### src/rtl/fir_txn_driver_if.sv
// Stream, core-handshake and status bundle for fir_txn_driver.
// master = the driver itself, slave = its environment.
interface fir_txn_driver_if #(
   parameter int DW = 16,
   parameter int OW = 32,
   parameter int CW = 16
);
   logic [DW-1:0] s_data;
   logic          s_valid;
   logic          s_ready;
   logic          ap_start;
   logic [DW-1:0] ap_x;
   logic          ap_ready;
   logic          ap_done;
   logic [OW-1:0] ap_y;
   logic          ap_y_vld;
   logic [OW-1:0] m_data;
   logic          m_valid;
   logic          m_ready;
   logic [CW-1:0] txn_count;
   logic          finish;

   modport master (
      input  s_data, s_valid, ap_ready, ap_done,
      input  ap_y, ap_y_vld, m_ready,
      output s_ready, ap_start, ap_x, m_data,
      output m_valid, txn_count, finish
   );

   modport slave (
      output s_data, s_valid, ap_ready, ap_done,
      output ap_y, ap_y_vld, m_ready,
      input  s_ready, ap_start, ap_x, m_data,
      input  m_valid, txn_count, finish
   );
endinterface

### src/rtl/fir_txn_driver.sv
// Upstream transaction driver for fir_filter with result FIFO.
// Optional stall counter enabled by FIR_DRV_STALL_CNT_EN.
module fir_txn_driver #(
   parameter int DW          = 16,
   parameter int OW          = 32,
   parameter int OFIFO_DEPTH = 4,
   parameter int NUM_TXN     = 64,
   parameter int CW          = 16
) (
   input  logic              clock,
   input  logic              reset,
`ifdef FIR_DRV_STALL_CNT_EN
   output logic [31:0]       stall_cycles,
`endif
   fir_txn_driver_if.master  bus
);
   localparam int AW = $clog2(OFIFO_DEPTH);
   localparam logic [AW:0] FULL = (AW+1)'(OFIFO_DEPTH);
   localparam logic [CW-1:0] NUM_C = CW'(NUM_TXN);

   localparam logic [1:0] IDLE  = 2'd0;
   localparam logic [1:0] START = 2'd1;
   localparam logic [1:0] BUSY  = 2'd2;
   localparam logic [1:0] FIN   = 2'd3;

   logic [1:0]    state_q, state_d;
   logic [DW-1:0] x_q, x_d;
   logic [CW-1:0] cnt_q, cnt_d, cnt_inc;
   logic          fin_q;
   logic [AW-1:0] wr_q, rd_q;
   logic [AW:0]   occ_q;
   logic [OW-1:0] mem_q [OFIFO_DEPTH];

   logic accept, done_ev, push, pop;
   logic last, fin_now;

   assign cnt_inc = cnt_q + 1'b1;
   assign last    = (NUM_TXN != 0) && (cnt_inc == NUM_C);

   assign bus.s_ready = !reset && (state_q == IDLE)
                        && (occ_q != FULL) && !fin_q;
   assign bus.ap_start  = (state_q == START);
   assign bus.ap_x      = x_q;
   assign bus.m_valid   = (occ_q != '0);
   assign bus.m_data    = bus.m_valid ? mem_q[rd_q] : '0;
   assign bus.txn_count = cnt_q;

   // finish shows up in the same cycle the drained FIFO empties in FIN
   assign fin_now    = (state_q == FIN) && (occ_q == '0);
   assign bus.finish = fin_q || fin_now;

   assign accept  = bus.s_valid && bus.s_ready;
   assign done_ev = bus.ap_done &&
                    ((state_q == BUSY) ||
                     ((state_q == START) && bus.ap_ready));
   assign push    = done_ev && bus.ap_y_vld;
   assign pop     = bus.m_valid && bus.m_ready;

   // transaction sequencing and completion counting
   always_comb begin
      state_d = state_q;
      x_d     = x_q;
      cnt_d   = cnt_q;
      unique case (state_q)
         IDLE: begin
            if (accept) begin
               x_d     = bus.s_data;
               state_d = START;
            end
         end
         START: begin
            if (done_ev) begin
               cnt_d   = cnt_inc;
               state_d = last ? FIN : IDLE;
            end else if (bus.ap_ready) begin
               state_d = BUSY;
            end
         end
         BUSY: begin
            if (done_ev) begin
               cnt_d   = cnt_inc;
               state_d = last ? FIN : IDLE;
            end
         end
         FIN: state_d = FIN;
         default: state_d = IDLE;
      endcase
   end

   // control state registers
   always_ff @(posedge clock or posedge reset) begin
      if (reset) begin
         state_q <= IDLE;
         x_q     <= '0;
         cnt_q   <= '0;
         fin_q   <= 1'b0;
      end else begin
         state_q <= state_d;
         x_q     <= x_d;
         cnt_q   <= cnt_d;
         fin_q   <= fin_q || fin_now;
      end
   end

   // FIFO pointers and occupancy; push and pop may coincide
   always_ff @(posedge clock or posedge reset) begin
      if (reset) begin
         wr_q  <= '0;
         rd_q  <= '0;
         occ_q <= '0;
      end else begin
         if (push) wr_q <= wr_q + 1'b1;
         if (pop)  rd_q <= rd_q + 1'b1;
         occ_q <= occ_q + (AW+1)'(push) - (AW+1)'(pop);
      end
   end

   // FIFO storage; contents are masked by m_valid so need no reset
   always_ff @(posedge clock) begin
      if (push) mem_q[wr_q] <= bus.ap_y;
   end

`ifdef FIR_DRV_STALL_CNT_EN
   logic [31:0] stall_q;
   logic [1:0]  stall_inc;

   assign stall_inc = 2'(bus.ap_start && !bus.ap_ready)
                    + 2'(bus.m_valid && !bus.m_ready);
   assign stall_cycles = stall_q;

   // saturating count of start and output back-pressure cycles
   always_ff @(posedge clock or posedge reset) begin
      if (reset)
         stall_q <= '0;
      else if (stall_q > (32'hFFFF_FFFF - 32'(stall_inc)))
         stall_q <= 32'hFFFF_FFFF;
      else
         stall_q <= stall_q + 32'(stall_inc);
   end
`endif

endmodule
### src/flat_wrapper.sv
// flat-port wrapper written by rule: the top's interface ports become plain ports
module fir_txn_driver_flat 
#(
   parameter int DW          = 16,
   parameter int OW          = 32,
   parameter int OFIFO_DEPTH = 4,
   parameter int NUM_TXN     = 64,
   parameter int CW          = 16
)
  (clock, reset, bus_s_data, bus_s_valid, bus_ap_ready, bus_ap_done, bus_ap_y, bus_ap_y_vld, bus_m_ready, bus_s_ready, bus_ap_start, bus_ap_x, bus_m_data, bus_m_valid, bus_txn_count, bus_finish);
  fir_txn_driver_if #(.DW(DW), .OW(OW), .CW(CW)) bus_i ();
  input  logic clock;
  input  logic reset;
  input wire logic [$bits(bus_i.s_data)-1:0] bus_s_data;
  input wire logic [$bits(bus_i.s_valid)-1:0] bus_s_valid;
  input wire logic [$bits(bus_i.ap_ready)-1:0] bus_ap_ready;
  input wire logic [$bits(bus_i.ap_done)-1:0] bus_ap_done;
  input wire logic [$bits(bus_i.ap_y)-1:0] bus_ap_y;
  input wire logic [$bits(bus_i.ap_y_vld)-1:0] bus_ap_y_vld;
  input wire logic [$bits(bus_i.m_ready)-1:0] bus_m_ready;
  output wire logic [$bits(bus_i.s_ready)-1:0] bus_s_ready;
  output wire logic [$bits(bus_i.ap_start)-1:0] bus_ap_start;
  output wire logic [$bits(bus_i.ap_x)-1:0] bus_ap_x;
  output wire logic [$bits(bus_i.m_data)-1:0] bus_m_data;
  output wire logic [$bits(bus_i.m_valid)-1:0] bus_m_valid;
  output wire logic [$bits(bus_i.txn_count)-1:0] bus_txn_count;
  output wire logic [$bits(bus_i.finish)-1:0] bus_finish;
  assign bus_i.s_data = bus_s_data;
  assign bus_i.s_valid = bus_s_valid;
  assign bus_i.ap_ready = bus_ap_ready;
  assign bus_i.ap_done = bus_ap_done;
  assign bus_i.ap_y = bus_ap_y;
  assign bus_i.ap_y_vld = bus_ap_y_vld;
  assign bus_i.m_ready = bus_m_ready;
  assign bus_s_ready = bus_i.s_ready;
  assign bus_ap_start = bus_i.ap_start;
  assign bus_ap_x = bus_i.ap_x;
  assign bus_m_data = bus_i.m_data;
  assign bus_m_valid = bus_i.m_valid;
  assign bus_txn_count = bus_i.txn_count;
  assign bus_finish = bus_i.finish;
  fir_txn_driver #(.DW(DW), .OW(OW), .OFIFO_DEPTH(OFIFO_DEPTH), .NUM_TXN(NUM_TXN), .CW(CW)) u_core (.clock(clock), .reset(reset), .bus(bus_i));
endmodule
### config.mk
export PLATFORM = ihp-sg13g2
export DESIGN_NAME = fir_txn_driver_flat
export DESIGN_NICKNAME = d
export VERILOG_FILES = /design/src/rtl/fir_txn_driver_if.sv /design/src/rtl/fir_txn_driver.sv /design/src/flat_wrapper.sv
export SDC_FILE = /design/constraint.sdc
export NUM_CORES = 1
export LEC_CHECK = 0
export BUFFER_PORTS_ARGS = -buffer_cell sg13g2_buf_2
export CAP_MARGIN = 20
export CELL_PAD_IN_SITES_DETAIL_PLACEMENT = 0
export CELL_PAD_IN_SITES_GLOBAL_PLACEMENT = 1
export CORE_MARGIN = 35
export CORE_UTILIZATION = 44
export DETAILED_ROUTE_END_ITERATION = 8
export PLACE_DENSITY_LB_ADDON = 0.1
export SKIP_CTS_REPAIR_TIMING = 1
export SLEW_MARGIN = 5
export SYNTH_ARGS = -nofsm -noshare
export SYNTH_HDL_FRONTEND = slang
export SYNTH_SLANG_ARGS = --single-unit
### constraint.sdc
create_clock -name clock -period 1.4 [get_ports clock]
set_input_delay 0.28 -clock clock [delete_from_list [all_inputs] [get_ports clock]]
set_output_delay 0.28 -clock clock [all_outputs]
set_load 0.01 [all_outputs]
### ihp-sg13g2_excerpts/config.mk
# From ihp-sg13g2/config.mk (excerpt)
# A value set with ?= is a default, which the design's own settings replace.
export DONT_USE_CELLS += \
sg13g2_lgcp_1 \
sg13g2_sighold \
sg13g2_slgcp_1 \
sg13g2_dfrbp_2
export CORE_MARGIN ?= 17.5
export PLACE_DENSITY ?= 0.65
export MIN_ROUTING_LAYER    ?= Metal2
export MAX_ROUTING_LAYER    ?= Metal5
### ihp-sg13g2_excerpts/tech.lef
# From ihp-sg13g2/lef/sg13g2_tech.lef (excerpt)
LAYER Metal2
  TYPE ROUTING ;
  DIRECTION VERTICAL ;
  PITCH 0.48 ;
  WIDTH 0.20 ;
END Metal2
LAYER Metal3
  TYPE ROUTING ;
  DIRECTION HORIZONTAL ;
  PITCH 0.42 ;
  WIDTH 0.20 ;
END Metal3
LAYER Metal4
  TYPE ROUTING ;
  DIRECTION VERTICAL ;
  PITCH 0.48 ;
  WIDTH 0.20 ;
END Metal4
LAYER Metal5
  TYPE ROUTING ;
  DIRECTION HORIZONTAL ;
  PITCH 0.42 ;
  WIDTH 0.20 ;
END Metal5
# From ihp-sg13g2/lef/sg13g2_stdcell.lef (excerpt)
SITE CoreSite
  CLASS CORE ;
  SIZE 0.48 BY 3.78 ;
END CoreSite
### ihp-sg13g2_excerpts/setRC.tcl
# From ihp-sg13g2/setRC.tcl (excerpt)
# kohm/um and pF/um, for estimates until the routed wires are extracted.
set_layer_rc -layer Metal2 -resistance 2.53519E-03 -capacitance 1.69121E-04
set_layer_rc -layer Metal3 -resistance 1.54329E-03 -capacitance 1.82832E-04
set_layer_rc -layer Metal4 -resistance 6.31424E-04 -capacitance 1.66454E-04
set_layer_rc -layer Metal5 -resistance 6.84051E-04 -capacitance 8.57431E-05
set_wire_rc -signal -resistance 2.07259E-03 -capacitance 1.73072E-04
set_wire_rc -clock -resistance 2.48603E-03 -capacitance 1.44812E-04
### ihp-sg13g2_excerpts/cells.lib
/* Parts of the Liberty data used for synthesis and timing (excerpt, values as in the source).
   Cells: for some kinds of gate, the type with the most total area after synthesis of run 1. Some
   cells of the worst setup path after synthesis of run 1 are included. Some of that path's arcs
   have their delay table, in full. Everything else is left out. */
/* ihp-sg13g2/lib/sg13g2_stdcell_typ_1p20V_25C.lib */
library (sg13g2_stdcell_typ_1p20V_25C) {
  delay_model : table_lookup;
  capacitive_load_unit (1,pf);
  leakage_power_unit : "1pW";
  time_unit : "1ns";
  voltage_unit : "1V";
  nom_temperature : 25;
  nom_voltage : 1.2;
  operating_conditions (sg13g2_stdcell_typ_1p20V_25C) {
    process : 1;
    temperature : 25;
    voltage : 1.2;
  }
  lu_table_template (TIMING_DELAY_7x7ds1) {
    variable_1 : input_net_transition;
    variable_2 : total_output_net_capacitance;
  }
  cell (sg13g2_and2_1) {
    area : 9.072;
    pin (X) {
      direction : "output";
      function : "(A*B)";
      timing () {
        related_pin : "B";
        timing_sense : positive_unate;
        timing_type : combinational;
        cell_fall (TIMING_DELAY_7x7ds1) {
          index_1 ("0.0186, 0.0966, 0.174, 0.3294, 0.6408, 1.263, 2.5074");
          index_2 ("0.001, 0.0234, 0.039, 0.0648, 0.108, 0.18, 0.3");
          values ( \
            "0.0614448, 0.117965, 0.153018, 0.210706, 0.306659, 0.466508, 0.732921", \
            "0.0973659, 0.155017, 0.190214, 0.247848, 0.344, 0.503835, 0.770086", \
            "0.120862, 0.179861, 0.215178, 0.272913, 0.36892, 0.528953, 0.795142", \
            "0.154212, 0.216689, 0.252002, 0.309939, 0.406068, 0.566132, 0.832455", \
            "0.199945, 0.269128, 0.304506, 0.362277, 0.458214, 0.618285, 0.88465", \
            "0.256306, 0.336777, 0.373573, 0.431159, 0.526749, 0.68673, 0.952606", \
            "0.325908, 0.424188, 0.463893, 0.524454, 0.62005, 0.77953, 1.04597" \
          );
        }
      }
    }
    pin (A) {
      direction : "input";
      capacitance : 0.00254256;
      rise_capacitance : 0.00254437;
      fall_capacitance : 0.00254074;
    }
    pin (B) {
      direction : "input";
      capacitance : 0.00253612;
      rise_capacitance : 0.0025895;
      fall_capacitance : 0.00248274;
    }
  }
  cell (sg13g2_buf_1) {
    area : 7.2576;
    pin (X) {
      direction : "output";
      function : "A";
      timing () {
        related_pin : "A";
        timing_sense : positive_unate;
        timing_type : combinational;
        cell_rise (TIMING_DELAY_7x7ds1) {
          index_1 ("0.0186, 0.0966, 0.174, 0.3294, 0.6408, 1.263, 2.5074");
          index_2 ("0.001, 0.0234, 0.039, 0.0648, 0.108, 0.18, 0.3");
          values ( \
            "0.0497009, 0.115315, 0.158891, 0.230819, 0.350969, 0.551218, 0.884669", \
            "0.0829743, 0.149228, 0.192875, 0.26469, 0.385024, 0.585176, 0.91895", \
            "0.103788, 0.170779, 0.214343, 0.286279, 0.406452, 0.606907, 0.940268", \
            "0.132908, 0.202704, 0.246186, 0.317797, 0.437829, 0.63809, 0.971759", \
            "0.172056, 0.249008, 0.292117, 0.363637, 0.483223, 0.683356, 1.01661", \
            "0.224761, 0.315172, 0.358203, 0.429152, 0.5489, 0.747993, 1.08054", \
            "0.295565, 0.406667, 0.45348, 0.525325, 0.64542, 0.845755, 1.1786" \
          );
        }
      }
    }
    pin (A) {
      direction : "input";
      capacitance : 0.00226339;
      rise_capacitance : 0.00229273;
      fall_capacitance : 0.00223405;
    }
  }
  cell (sg13g2_buf_8) {
    area : 23.5872;
    cell_leakage_power : 692.69;
    pin (X) {
      direction : "output";
      function : "A";
    }
    pin (A) {
      direction : "input";
      capacitance : 0.00856578;
      rise_capacitance : 0.00870885;
      fall_capacitance : 0.00842272;
    }
  }
  cell (sg13g2_dfrbpq_1) {
    area : 48.9888;
    cell_leakage_power : 510.516;
    pin (Q) {
      direction : "output";
      function : "IQ";
    }
    pin (CLK) {
      direction : "input";
      capacitance : 0.00276968;
      rise_capacitance : 0.00296935;
      fall_capacitance : 0.00253673;
    }
    pin (D) {
      direction : "input";
      capacitance : 0.00141962;
      rise_capacitance : 0.00140953;
      fall_capacitance : 0.00142972;
    }
    pin (RESET_B) {
      direction : "input";
      capacitance : 0.00508666;
      rise_capacitance : 0.00509659;
      fall_capacitance : 0.00507838;
    }
    ff (IQ,IQN) {
      clear : "RESET_B'";
      clocked_on : "CLK";
      next_state : "D";
    }
  }
  cell (sg13g2_mux2_1) {
    area : 18.144;
    cell_leakage_power : 246.339;
    pin (X) {
      direction : "output";
      function : "(!S*A0)+(S*A1)";
    }
    pin (A0) {
      direction : "input";
      capacitance : 0.00278055;
      rise_capacitance : 0.00282301;
      fall_capacitance : 0.00273808;
    }
    pin (A1) {
      direction : "input";
      capacitance : 0.00288461;
      rise_capacitance : 0.0029269;
      fall_capacitance : 0.00284232;
    }
    pin (S) {
      direction : "input";
      capacitance : 0.00505031;
      rise_capacitance : 0.00509659;
      fall_capacitance : 0.00500403;
    }
  }
}
Yosys cells after proc, flatten, opt, wreduce, memory -nomap -nowiden
Memory sizes are Yosys's and may differ from the RTL's. Cells that the tools add are included. W data, S select, Z words.

Memory bits (writable): 128. Bits in latches: 0. Bits in read-only memories: 0. Input port bits: 55. Output and inout bits: 68. Bits in registers: 42. Memories: 1.

$add $sub $neg: 5. Muxes and demuxes: 9. Reductions and logical operators: 20. Shifts and indexed selects: 0. Multiply operators: 0. Divide/modulo/power cells: 0. Equal/unequal tests: 8. Bitwise gates (word level): 0. $lt $le $gt $ge: 0.

Memory list: u_core.mem_q (depth 4, width 32, rd ports 1, clocked after Yosys merged registers in 0, write ports 1, line fir_txn_driver.sv:32) `logic [OW-1:0] mem_q [OFIFO_DEPTH];`.

Operators by type and width (count): $mux W32 (1); $add A16 B1 Y16 const B (1); $eq A16 B7 Y1 const B (1); $mux W2 (5); $logic_and A1 B1 Y1 (9); $pmux W2 S4 (1); $add A2 B1 Y2 const B (2); $eq A2 B2 Y1 const B (2); $ne A2 B1 Y1 const B (2); $reduce_and A2 Y1 (2); $add A3 B1 Y3 (1); $logic_not A3 Y1 (1); $ne A3 B2 Y1 const B (1); $ne A3 B3 Y1 const B (1); $reduce_and A3 Y1 (1); $reduce_bool A3 Y1 (1); $sub A3 B1 Y3 (1); $eq A2 B1 Y1 const B (1); $logic_not A1 Y1 (2); $logic_not A2 Y1 (1); $logic_or A1 B1 Y1 (2); $mux W1 (2); $reduce_or A2 Y1 (1).

Logic depth before layout (Yosys ltp)
Gate-level depths: netlist of run 1.

Depth in word-level cells: 7. Mapped depth: 9. Mapped depth without buffers: 5.

Worst setup path after synthesis of run 1
Ideal clock, no wire load.

Path kind: register to output. From: reg u_core.rd_q[0]. To: out bus_m_data[10]. Slack: -0.011 ns. Path buffers: 2. Cell stages (with the launch flop): 5. Required time: 1.120 ns. Arrival: 1.131 ns. Cell sequence: dfrbpq_1 > buf_1 > buf_1 > mux4_1 > and2_1.

Word-level cells in the longest chain between the ends: 2.

Ends and longest elaborated chain: from (decl) (line fir_txn_driver.sv:30) `logic [AW-1:0] wr_q, rd_q;`; from (signal assigned) (line fir_txn_driver.sv:113) `if (pop) rd_q <= rd_q + 1'b1;`; $mem_v2 Z4 W32; $mux W32 (line fir_txn_driver.sv:45) `assign bus.m_data = bus.m_valid ? mem_q[rd_q] : '0;`; to (decl) (line flat_wrapper.sv:24) `output wire logic [$bits(bus_i.m_data)-1:0] bus_m_data;`.

No other way between the ends.

Worst setup path after layout of run 1
From: reg u_core.rd_q[0]. To: out bus_m_data[22].

The elaborated chain is that of the path after synthesis.

Use of the excerpt's cells after synthesis of run 1
Cells by type: dfrbpq_1 (count 170, area 8328.1 um^2); mux2_1 (count 143, area 2594.6 um^2); buf_8 (count 15, area 353.8 um^2); and2_1 (count 34, area 308.4 um^2); buf_1 (count 15, area 108.9 um^2); types not in the excerpt (27) (count 135, area 2311.5 um^2); all cells (count 512, area 14005.3 um^2).

Worst setup path after synthesis of run 1, arc by arc
Ideal clock, no wire load.

Path kind: register to output. Clock arrival at the launching flip-flop: 0.0000 ns.

Arc by arc: dfrbpq_1 (pins CLK->Q, edge in and out rise->rise, input slew 0.0000 ns, load 0.0023 pF, cell delay 0.1511 ns, output arrival 0.1511 ns); buf_1 (pins A->X, edge in and out rise->rise, input slew 0.0221 ns, load 0.0469 pF, cell delay 0.1826 ns, output arrival 0.3337 ns); buf_1 (pins A->X, edge in and out rise->rise, input slew 0.1987 ns, load 0.0983 pF, cell delay 0.3845 ns, output arrival 0.7181 ns); mux4_1 (pins S0->X, edge in and out rise->fall, input slew 0.4062 ns, load 0.0025 pF, cell delay 0.3159 ns, output arrival 1.0340 ns); and2_1 (pins B->X, edge in and out fall->fall, input slew 0.0450 ns, load 0.0100 pF, cell delay 0.0965 ns, output arrival 1.1305 ns).

Arrival: 1.1305 ns. Required time: 1.1200 ns. Slack: -0.0105 ns.

==> results of run 1 <==
[synthesized netlist by cell type, types with 2 or more instances]
cell,count,share of area [%]
a21oi_1,2,0.13
a22oi_1,2,0.15
and2_1,34,2.2
and3_1,2,0.18
buf_1,15,0.78
buf_2,2,0.13
buf_4,3,0.31
buf_8,15,2.5
dfrbpq_1,170,59
inv_1,6,0.23
mux2_1,143,19
mux2_2,2,0.29
mux4_1,32,8.7
nand2_1,12,0.62
nand2b_1,2,0.13
nand3_1,13,0.84
nand3b_1,3,0.27
nand4_1,4,0.31
nor2_1,5,0.26
nor3_1,7,0.45
nor4_1,3,0.23
o21ai_1,6,0.39
xnor2_1,14,1.5
xor2_1,7,0.73
[path summary, 6_finish.rpt]
kind / from / endpoint / slack, ns / cells past startpoint
max in group asynchronous: reset / u_core.bus.ap_x[1]$_DFFE_PP0P_ / 0.68 / 4
max reg2reg: u_core.state_q[0]$_DFFE_PP0P_ / u_core.bus.txn_count[12]$_DFFE_PP0P_ / 0.11 / 6
min in group asynchronous: reset / u_core.state_q[0]$_DFFE_PP0P_ / 0.26 / 2
max: u_core.rd_q[0]$_DFFE_PP0P_ / bus_m_data[22] / -0.05 / 5
min: bus_ap_done / u_core.state_q[0]$_DFFE_PP0P_ / 0.1 / 3
min reg2reg: u_core.bus.txn_count[5]$_DFFE_PP0P_ / u_core.bus.txn_count[5]$_DFFE_PP0P_ / 0.31 / 1
[metrics by stage]
step                total power [µW]  cell area (µm²)
floorplan                      13330            14930
global placement               14800            16170
detailed placement             14900            16170
CTS                            19960            17730
global route                   21160            18210
finish                         20290            18210
[layer usage]
layer | part of all wire, % | global-route usage, % | wire [µm] | up-vias
Metal3 | 48 | 10.15 | 13060 | 26
Metal5 | 0 | 0 | 0 | -
Metal4 | 0.55 | 0 | 150 | 0
Metal2 | 51 | 13.19 | 13950 | 2157
Metal1 | - | - | - | 2559
[final cells by class]
cell class                      count  area [µm²]  area share [%]
Sequential cell                   170        8339           45.78
Clock inverter                     10       54.43          0.2988
Clock buffer                       49        1504           8.258
Inverter                            7       41.73          0.2291
Tie cell                          128       929.0           5.100
Timing Repair Buffer              191        2210           12.13
Multi-Input combinational cell    299        5137           28.20
[logic make-up after synthesis]
family          after synthesis  synth area share [%]
buf+inv                      42                 4.029
mux                         177                 27.52
xor+xnor                     21                 2.176
other cells                   1               0.05182
simple gates                 89                 5.895
flops                       170                 59.46
compound gates               12                0.8675
[power breakdown]
| group | internal [µW] | switching, µW |
|---|---|---|
| Sequential | 9470 | 757 |
| Combinational | 3310 | 1750 |
| Clock | 3410 | 1590 |
| Total | 16200 | 4100 |
[flip-flops by register name, indices dropped and copies added, names as in the netlist]
name and flops:
u_core.wr_q 2, u_core.state_q 2, u_core.mem_q 128, u_core.bus.txn_count 16
u_core.bus.ap_x 16, u_core.occ_q 3, u_core.rd_q 2, u_core.fin_q 1
[worst max-delay path, delay by kind of cell, from the launching register on]
family / cells / cell delay, ns
buffers and inverters: 3 / 0.27
AND/OR/NAND/NOR: 1 / 0.09
flip-flops: 1 / 0.20
multiplexers: 1 / 0.24
==> summary.md, run 1 <==
| Metric | Value |
|---|---|
| Outcome | `finished, violations left` |
| Failing checks | `fanout limit, setup timing` |
| Final std cells w/o fill | `approximately 850` |
| DRT Wirelength | `~27 mm` |
| Global placement routability congestion | `0.5560` |
| Worst Setup Start Kind | `flop` |
| Largest driver fanout on the critical path | `8` |
| Setup total negative slack | `-0.5426 ns` |
| Unrepaired setup endpoints after global routing | `true` |
| CTS Buffer Depth | `3` |
| Post-synthesis instance area | `0.01401 mm²` |
| Power density normalized to cell area | `1114 mW/mm²` |
| Worst vdd rail ir drop | `0.01532 V` |
| Vias in the first global route | `5385` |
| Final period utilization | `103.7%` |
| Growth of design area from synthesis to finish | `30.06%` |
| Gate count after technology mapping | `roughly 510` |
| Max-fanout violation count | `1` |
| Dominant register cell in the synthesized netlist | `dfrbpq_1` |
| Avg Cell Area, Syn | `27.35 µm²` |
| Clk slew on worst S/H paths | `around 0.030 ns` |
| Die Y | `248.4 µm` |
| Maximum frequency from static timing analysis | `0.6887 GHz` |
| Crit path top cell by count | `buf_8` |
| Data arrival time at the worst-slack endpoint | `1.17 ns` |
| Hold violation count in the final report | `0` |
| Start-to-end type of the worst setup path | `reg2out` |
| Clock tree from TritonCTS | `done` |
| Total number of clock tree sinks | `170` |
| Worst hold slack | `0.09988 ns` |
| Die W | `248.4 µm` |
| Final critical delay including setup and external delays | `1.452 ns` |
| GRT Total Usage | `under 10%` |
| Remaining design rule violation count | `0` |
| Setup slack after layout | `-0.05200 ns` |
| Nature of the critical path endpoint | `primary output` |
| Slowest library cell on the worst path | `mux4_1` |
| End-of-flow core utilization | `just under 60%` |
| Initial drt markers | `149` |
| Warnings, synthesis | `1` |
| Vias per Instance | `5.553` |
| Number of maximum-capacitance constraint violations | `0` |
| Tap Count | `0` |
| Routed len/inst | `31.81 µm` |
| Area of the core | `0.03096 mm²` |
| Number of I/O port buffers | `between 100 and 150` |
| Via total after detailed routing | `4742` |
| Cell breakdown of the critical path | `buf_8 -> buf_8 -> mux4_1 -> and2_1 -> buf_2` |
| Die Footprint | `0.06171 mm²` |
| Pins Over Slew Limit | `0` |
| Relative slew slack | `88.19%` |
| Nets | `901` |
| Type of the tightest min-delay check | `in2reg` |
| Maximum number of pins on one net before global-route repair | `17` |
| Post-detailed-placement half-perimeter wirelength | `around 21 mm` |
| Highest-count cells in the layout ignoring fill and taps | `dfrbpq_1 (164), mux2_1 (143), tiehi (128), buf_2 (127), buf_8 (50)` |
| Most common library cell in the layout ignoring fill and taps | `dfrbpq_1` |
| Insertion delay to the later sink of the worst-skew pair | `between 0.3 and 0.4 ns` |
| Share of post-route cells with drive strength above 1 | `a little over a quarter` |
| Setup violations, final | `23` |
| Floorplan row count | `46` |
| Count of placed standard cells including taps | `just under 800` |
| Post-Route Skew | `0.005224 ns` |
| Cts bufs inserted | `49` |
| Detailed-router iteration count before antenna repair | `4` |
| Fill cell total of the finished layout | `1537` |
| Least-Margin Pin Slew | `approximately 0.30 ns` |
| Final antenna-violating net count | `0` |
| Number of distinct library cells after synthesis | `32` |
| Effective utilization at floorplan | `45.23%` |
| GR Overflow Total | `0` |
| Post-synthesis sequential area ratio | `59.46%` |
| CTS root buf | `buf_8` |
| Wire length of the first global-routing pass | `40.08 mm` |
| Initial antenna violation count | `0` |
| CP required | `about 1.1 ns` |
| Setup slack at placement | `-0.02416 ns` |
| Leakage power figure | `0.9444 µW` |
| Seq cells post-synth | `170` |
| CP peak stage delay | `about 0.24 ns` |
| I/O pin count | `123` |
| Level count of the clock H-tree | `5` |
| Antenna Diode Count | `0` |
No activity file was read; power rests on OpenSTA's default activity.
==> run 2: changes to the inputs <==
- CAP_MARGIN: 20 -> 0
- CELL_PAD_IN_SITES_DETAIL_PLACEMENT: 0 -> 1
- CELL_PAD_IN_SITES_GLOBAL_PLACEMENT: 1 -> 2
- CORE_UTILIZATION: 44 -> 38
==> summary.md, run 2 (synthesis results as in run 1) <==
| Metric | Value |
|---|---|
| Power density normalized to cell area | `1106 mW/mm²` |
| Setup violations, final | `27` |
| Nature of the critical path endpoint | `primary output` |
| Growth of design area from synthesis to finish | `30.38%` |
| Placed cell area | `0.01629 mm²` |
| DRT Wirelength | `between 20 and 30 mm` |
| Total power of the final layout | `20200 µW` |
| Worst hold slack | `0.1030 ns` |
| Unrepaired setup endpoints after global routing | `true` |
| Setup slack after layout | `-0.06089 ns` |
| Most common library cell in the layout ignoring fill and taps | `dfrbpq_1` |
| Capture instance of the worst register-to-register path | `u_core.bus.ap_x[7]$_DFFE_PP0P_` |
| R2r startpoint | `u_core.occ_q[2]$_DFF_PP0_` |
| Level count of the clock H-tree | `5` |
| Global placement routability congestion | `0.5408` |
| Wire length of the first global-routing pass | `42.82 mm` |
| Number of maximum-capacitance constraint violations | `0` |
| Area of the core | `approximately 0.036 mm²` |
| Routed len/inst | `~34 µm` |
| Initial drt markers | `between 100 and 150` |
| Metal4 Routed Length | `approximately 49 µm` |
| Post-Route Skew | `approximately 0.0063 ns` |
| Cts bufs inserted | `49` |
| Number of I/O port buffers | `122` |
| Maximum frequency from static timing analysis | `between 0.6 and 0.7 GHz` |
| Antenna Diode Count | `0` |
| Highest-count cells in the layout ignoring fill and taps | `dfrbpq_1 (164), mux2_1 (143), tiehi (128), buf_2 (125), buf_8 (51)` |
| Effective utilization at floorplan | `slightly below 40%` |
| Tap Count | `0` |
| Final period utilization | `104.3%` |
| Start-to-end type of the worst setup path | `reg2out` |
| Total number of clock tree sinks | `170` |
| Worst reg2reg setup slack | `0.10 ns` |
| Die W | `approximately 260 µm` |
| CTS root buf | `buf_8` |
| Worst setup path start | `u_core.rd_q[0]$_DFFE_PP0P_` |
| Destination of the worst hold path | `u_core.bus.ap_x[13]$_DFFE_PP0P_` |
| Maximum number of pins on one net before global-route repair | `17` |
| Setup slack at placement | `-0.03123 ns` |
| Vias in the first global route | `approximately 5600` |
| I/O pin count | `123` |
| Worst reg-to-reg path cell count | `9` |
| Number of flip-flops under the largest register name | `128` |
| CTS Buffer Depth | `3` |
| Worst Setup Start Kind | `flop` |
| Layout Cell Area excl Fill | `0.01826 mm²` |
| Pins Over Slew Limit | `0` |
| Detailed-router iteration count before antenna repair | `4` |
| GR Overflow Total | `0` |
| Worst min-delay path startpoint | `bus_s_data[13]` |
| Hold violation count in the final report | `0` |
| CP required | `roughly 1.1 ns` |
| Insertion delay to the later sink of the worst-skew pair | `0.37 ns` |
| Data arrival time at the worst-slack endpoint | `1.18 ns` |
| Worst vdd rail ir drop | `0.01956 V` |
| Clk slew on worst S/H paths | `0.03 ns` |
| Initial antenna violation count | `0` |
| Floorplan row count | `50` |
| Leakage power figure | `1.199 µW` |
| Final critical delay including setup and external delays | `1.461 ns` |
| Remaining design rule violation count | `0` |
| Failing checks | `fanout limit, setup timing` |
| Die Y | `262.0 µm` |
| Vias per Instance | `between 5 and 6` |
| Via total after detailed routing | `4774` |
| Max-fanout violation count | `1` |
| Number of cells traversed by the worst hold path | `2` |
| GRT Total Usage | `~5.5%` |
| Sum of routed wire segments on Metal2 | `~15 mm` |
| Outcome | `finished, violations left` |
| Share of post-route cells with drive strength above 1 | `26.78%` |
| Clock tree from TritonCTS | `done` |
| Relative slew slack | `89.51%` |
| Type of the tightest min-delay check | `in2reg` |
| Nets | `902` |
| Total Metal3 wirelength after detailed routing | `about 14 mm` |
| Die Footprint | `0.06863 mm²` |
| Final antenna-violating net count | `0` |
| Least-Margin Pin Slew | `0.2631 ns` |
| Post-detailed-placement half-perimeter wirelength | `about 22 mm` |
| Largest driver fanout on the critical path | `5` |
| Register name with the most flops | `u_core.mem_q` |
## run 2: layout make-up
| type | count | area, µm² |
|---|---|---|
| clock inverters | 10 | 54.43 |
| multi-input cells | 299 | 5151 |
| tie cells | 128 | 929.0 |
| repair buffers | 192 | 2237 |
| flip-flops and latches | 170 | 8339 |
| clock buffers | 49 | 1504 |
| fillers | 2182 | 17940 |
| inverters | 7 | 45.36 |
## run 2: worst max-delay path by stage
stage / to / slack [ns] / cells after the start
2_1_floorplan: u_core.mem_q[0][0]$_DFFE_PP_ / 0.04 / 6
3_3_place_gp: u_core.mem_q[2][27]$_DFFE_PP_ / 0.04 / 8
3_5_place_dp: u_core.bus.txn_count[11]$_DFFE_PP0P_ / -0.03 / 7
4_1_cts: bus_m_data[3] / -0.28 / 5
5_1_grt: bus_m_data[11] / -0.14 / 5
6_report: bus_m_data[11] / -0.06 / 5
## run 2: critical path: stages, from the launching register on
cell	delay, ns
dfrbpq_2	0.20
buf_8	0.10
buf_1	0.09
mux4_1	0.23
and2_1	0.09
buf_2	0.09
## run 2: per-stage QoR
step	setup TNS, ns	utilization, %	std cells
2_1_floorplan	0	-	639
3_3_place_gp	0	45.00	782
3_5_place_dp	-0.07827	45.00	782
4_1_cts	-7.019	49.30	841
5_1_grt	-3.881	50.45	855
6_report	-0.6385	50.45	855
## run 2: layer usage
metal | share of wire, % | vias up | GRT usage [%]
Metal2 | 52 | 2205 | 12.48
Metal3 | 48 | 10 | 9.697
Metal5 | 0 | - | 0
Metal1 | - | 2559 | -
Metal4 | 0.17 | 0 | 0
## run 2: power by group
part / total [µW] / switching (µW) / internal [µW]
Clock: 4980 / 1570 / 3410
Combinational: 4950 / 1740 / 3210
Sequential: 10300 / 790 / 9470
Total: 20200 / 4110 / 16100
==> run 3: changes to the inputs <==
- CORE_UTILIZATION: 38 -> 43
- clock period: 1.4 -> 1.45 ns (I/O delays scaled with it)
==> summary.md, run 3 (synthesis results as in run 1) <==
| Metric | Value |
|---|---|
| Share of total power in the clock network | `24.8%` |
| Fraction of power consumed by combinational cells | `24.2%` |
| CP peak stage delay | `0.25 ns` |
| Worst Setup Start Kind | `flop` |
| Detailed-router iteration count before antenna repair | `4` |
| CTS Buffer Depth | `3` |
| Sum of routed wire segments on Metal2 | `15.71 mm` |
| Global placement routability congestion | `0.5493` |
| Number of maximum-capacitance constraint violations | `0` |
| Cts bufs inserted | `49` |
| Failing checks | `fanout limit, setup timing` |
| Final antenna-violating net count | `0` |
| R2r startpoint | `u_core.state_q[0]$_DFFE_PP0P_` |
| Max-fanout violation count | `1` |
| Initial antenna violation count | `0` |
| Final period utilization | `102.3%` |
| Worst min-delay path startpoint | `bus_ap_done` |
| Floorplan row count | `47` |
| Data arrival time at the worst-slack endpoint | `1.19 ns` |
| Clk slew on worst S/H paths | `0.03 ns` |
| Tap Count | `0` |
| Number of I/O port buffers | `122` |
| Total Metal3 wirelength after detailed routing | `around 13 mm` |
| Die Footprint | `0.06274 mm²` |
| Worst vdd rail ir drop | `0.01659 V` |
| Placed cell area | `0.01612 mm²` |
| Layout Cell Area excl Fill | `0.01800 mm²` |
| GR Overflow Total | `0` |
| Least-Margin Pin Slew | `0.2899 ns` |
| Power density normalized to cell area | `1079 mW/mm²` |
| Pins Over Slew Limit | `0` |
| Setup violations, final | `6` |
| Antenna Diode Count | `0` |
| Register name with the most flops | `u_core.mem_q` |
| Wire length of the first global-routing pass | `42.36 mm` |
| Fill cell total of the finished layout | `1872` |
| Area of the core | `0.03198 mm²` |
| Effective utilization at floorplan | `43.80%` |
| Die Y | `about 250 µm` |
| Number of flip-flops under the largest register name | `128` |
| Cell breakdown of the critical path | `buf_8 -> buf_1 -> mux4_1 -> and2_1 -> buf_2` |
| Unrepaired setup endpoints after global routing | `true` |
| Worst hold slack | `0.1120 ns` |
| Remaining design rule violation count | `0` |
| Type of the tightest min-delay check | `in2reg` |
| Via total after detailed routing | `4730` |
| I/O pin count | `123` |
| Nets | `roughly 900` |
| Post-Route Skew | `0.007505 ns` |
| Total number of clock tree sinks | `170` |
| Growth of design area from synthesis to finish | `28.50%` |
| GRT Total Usage | `under 10%` |
| Setup total negative slack | `-0.1277 ns` |
| Number of buffers and inverters on the critical path | `3` |
| CTS root buf | `buf_8` |
| Initial drt markers | `218` |
| Highest-count cells in the layout ignoring fill and taps | `dfrbpq_1 (165), mux2_1 (143), buf_2 (136), tiehi (128), buf_8 (43)` |
| Internal power consumption | `15460 µW` |
| Insertion delay to the later sink of the worst-skew pair | `0.37 ns` |
| Hold violation count in the final report | `0` |
| Vias in the first global route | `5568` |
| Level count of the clock H-tree | `5` |
| Metal4 Routed Length | `137 µm` |
| Start-to-end type of the worst setup path | `reg2out` |
| Switching share of power | `between 20% and 30%` |
| Maximum frequency from static timing analysis | `0.6741 GHz` |
| Share of post-route cells with drive strength above 1 | `between 20% and 30%` |
| Worst setup path start | `u_core.rd_q[0]$_DFFE_PP0P_` |
| Relative slew slack | `between 80 and 90%` |
| Nature of the critical path endpoint | `primary output` |
| Leakage power figure | `around 0.94 µW` |
| Die W | `250.5 µm` |
| Setup slack after layout | `-0.03351 ns` |
| CP required | `1.16 ns` |
| Family with the most delay on the worst path | `buffers and inverters` |
| Post-detailed-placement half-perimeter wirelength | `22.14 mm` |
| DRT Wirelength | `28.51 mm` |
| Power dissipated by switching net loads | `3953 µW` |
| Clock tree from TritonCTS | `done` |
| End-of-flow core utilization | `56.28%` |
| Relative contribution of sequential cells to total power | `51.0%` |
| Maximum number of pins on one net before global-route repair | `17` |
| Final critical delay including setup and external delays | `1.484 ns` |
| Most common library cell in the layout ignoring fill and taps | `dfrbpq_1` |
| Outcome | `finished, violations left` |
| Slowest library cell on the worst path | `mux4_1` |
| Routed len/inst | `33.46 µm` |
| Largest driver fanout on the critical path | `8` |
| Vias per Instance | `approximately 5.6` |
## run 3: cell types whose count changed in the layout (fill, tap and decap cells not counted), moves of 2 or more
cell	previous run	this run
and2_1	34	31
and2_2	0	3
buf_1	30	25
buf_16	22	19
buf_2	125	136
buf_4	13	15
buf_8	51	43
nor4_1	1	3
nor4_2	3	1
## run 3: worst register-to-register path: cells and delay by family, from the launching register on
kind | cells | stage delay [ns]
mux | 1 | 0.15
compound gates | 1 | 0.19
flops | 1 | 0.21
buf+inv | 2 | 0.27
simple gates | 3 | 0.40
## run 3: cell type report
class	count	area, µm²	area share, %
tie cells	128	929.0	5.162
repair buffers	189	2005	11.14
inverters	7	39.92	0.2218
clock inverters	10	54.43	0.3025
multi-input cells	299	5127	28.49
flip-flops and latches	170	8337	46.33
clock buffers	49	1504	8.358
## run 3: per-layer routing
| metal | vias up | global-route usage (%) | part of all wire (%) |
|---|---|---|---|
| Metal5 | - | 0 | 0 |
| Metal4 | 0 | 0 | 0.48 |
| Metal3 | 19 | 9.780 | 44 |
| Metal2 | 2154 | 15.11 | 55 |
| Metal1 | 2557 | - | - |
## run 3: final timing paths
kind	end	slack, ns	depth (start not counted)
max in group asynchronous	u_core.bus.ap_x[10]$_DFFE_PP0P_	0.78	4
worst max-delay path	bus_m_data[1]	-0.03	5
worst min-delay path	u_core.state_q[0]$_DFFE_PP0P_	0.11	3
min in group asynchronous	u_core.state_q[0]$_DFFE_PP0P_	0.29	2
worst max register to register	u_core.mem_q[3][9]$_DFFE_PP_	0.11	7
worst min register to register	u_core.bus.txn_count[5]$_DFFE_PP0P_	0.29	1
## run 3: power groups by stage
stage	registers (µW)	logic, µW	clock network [µW]
global route	10100	5110	5110
CTS	9920	4520	4900
detailed placement	9970	4480	0
floorplan	9700	3170	0
global placement	9870	4400	0
finish	9890	4710	4810
## run 3: through the flow
step	setup slack (ns)	total power, µW	instances
floorplan	0.02949	12870	639
global placement	-0.0002472	14270	783
finish	-0.03351	19410	852
detailed placement	-0.02893	14450	783
global route	-0.1145	20290	852
CTS	-0.1813	19340	842
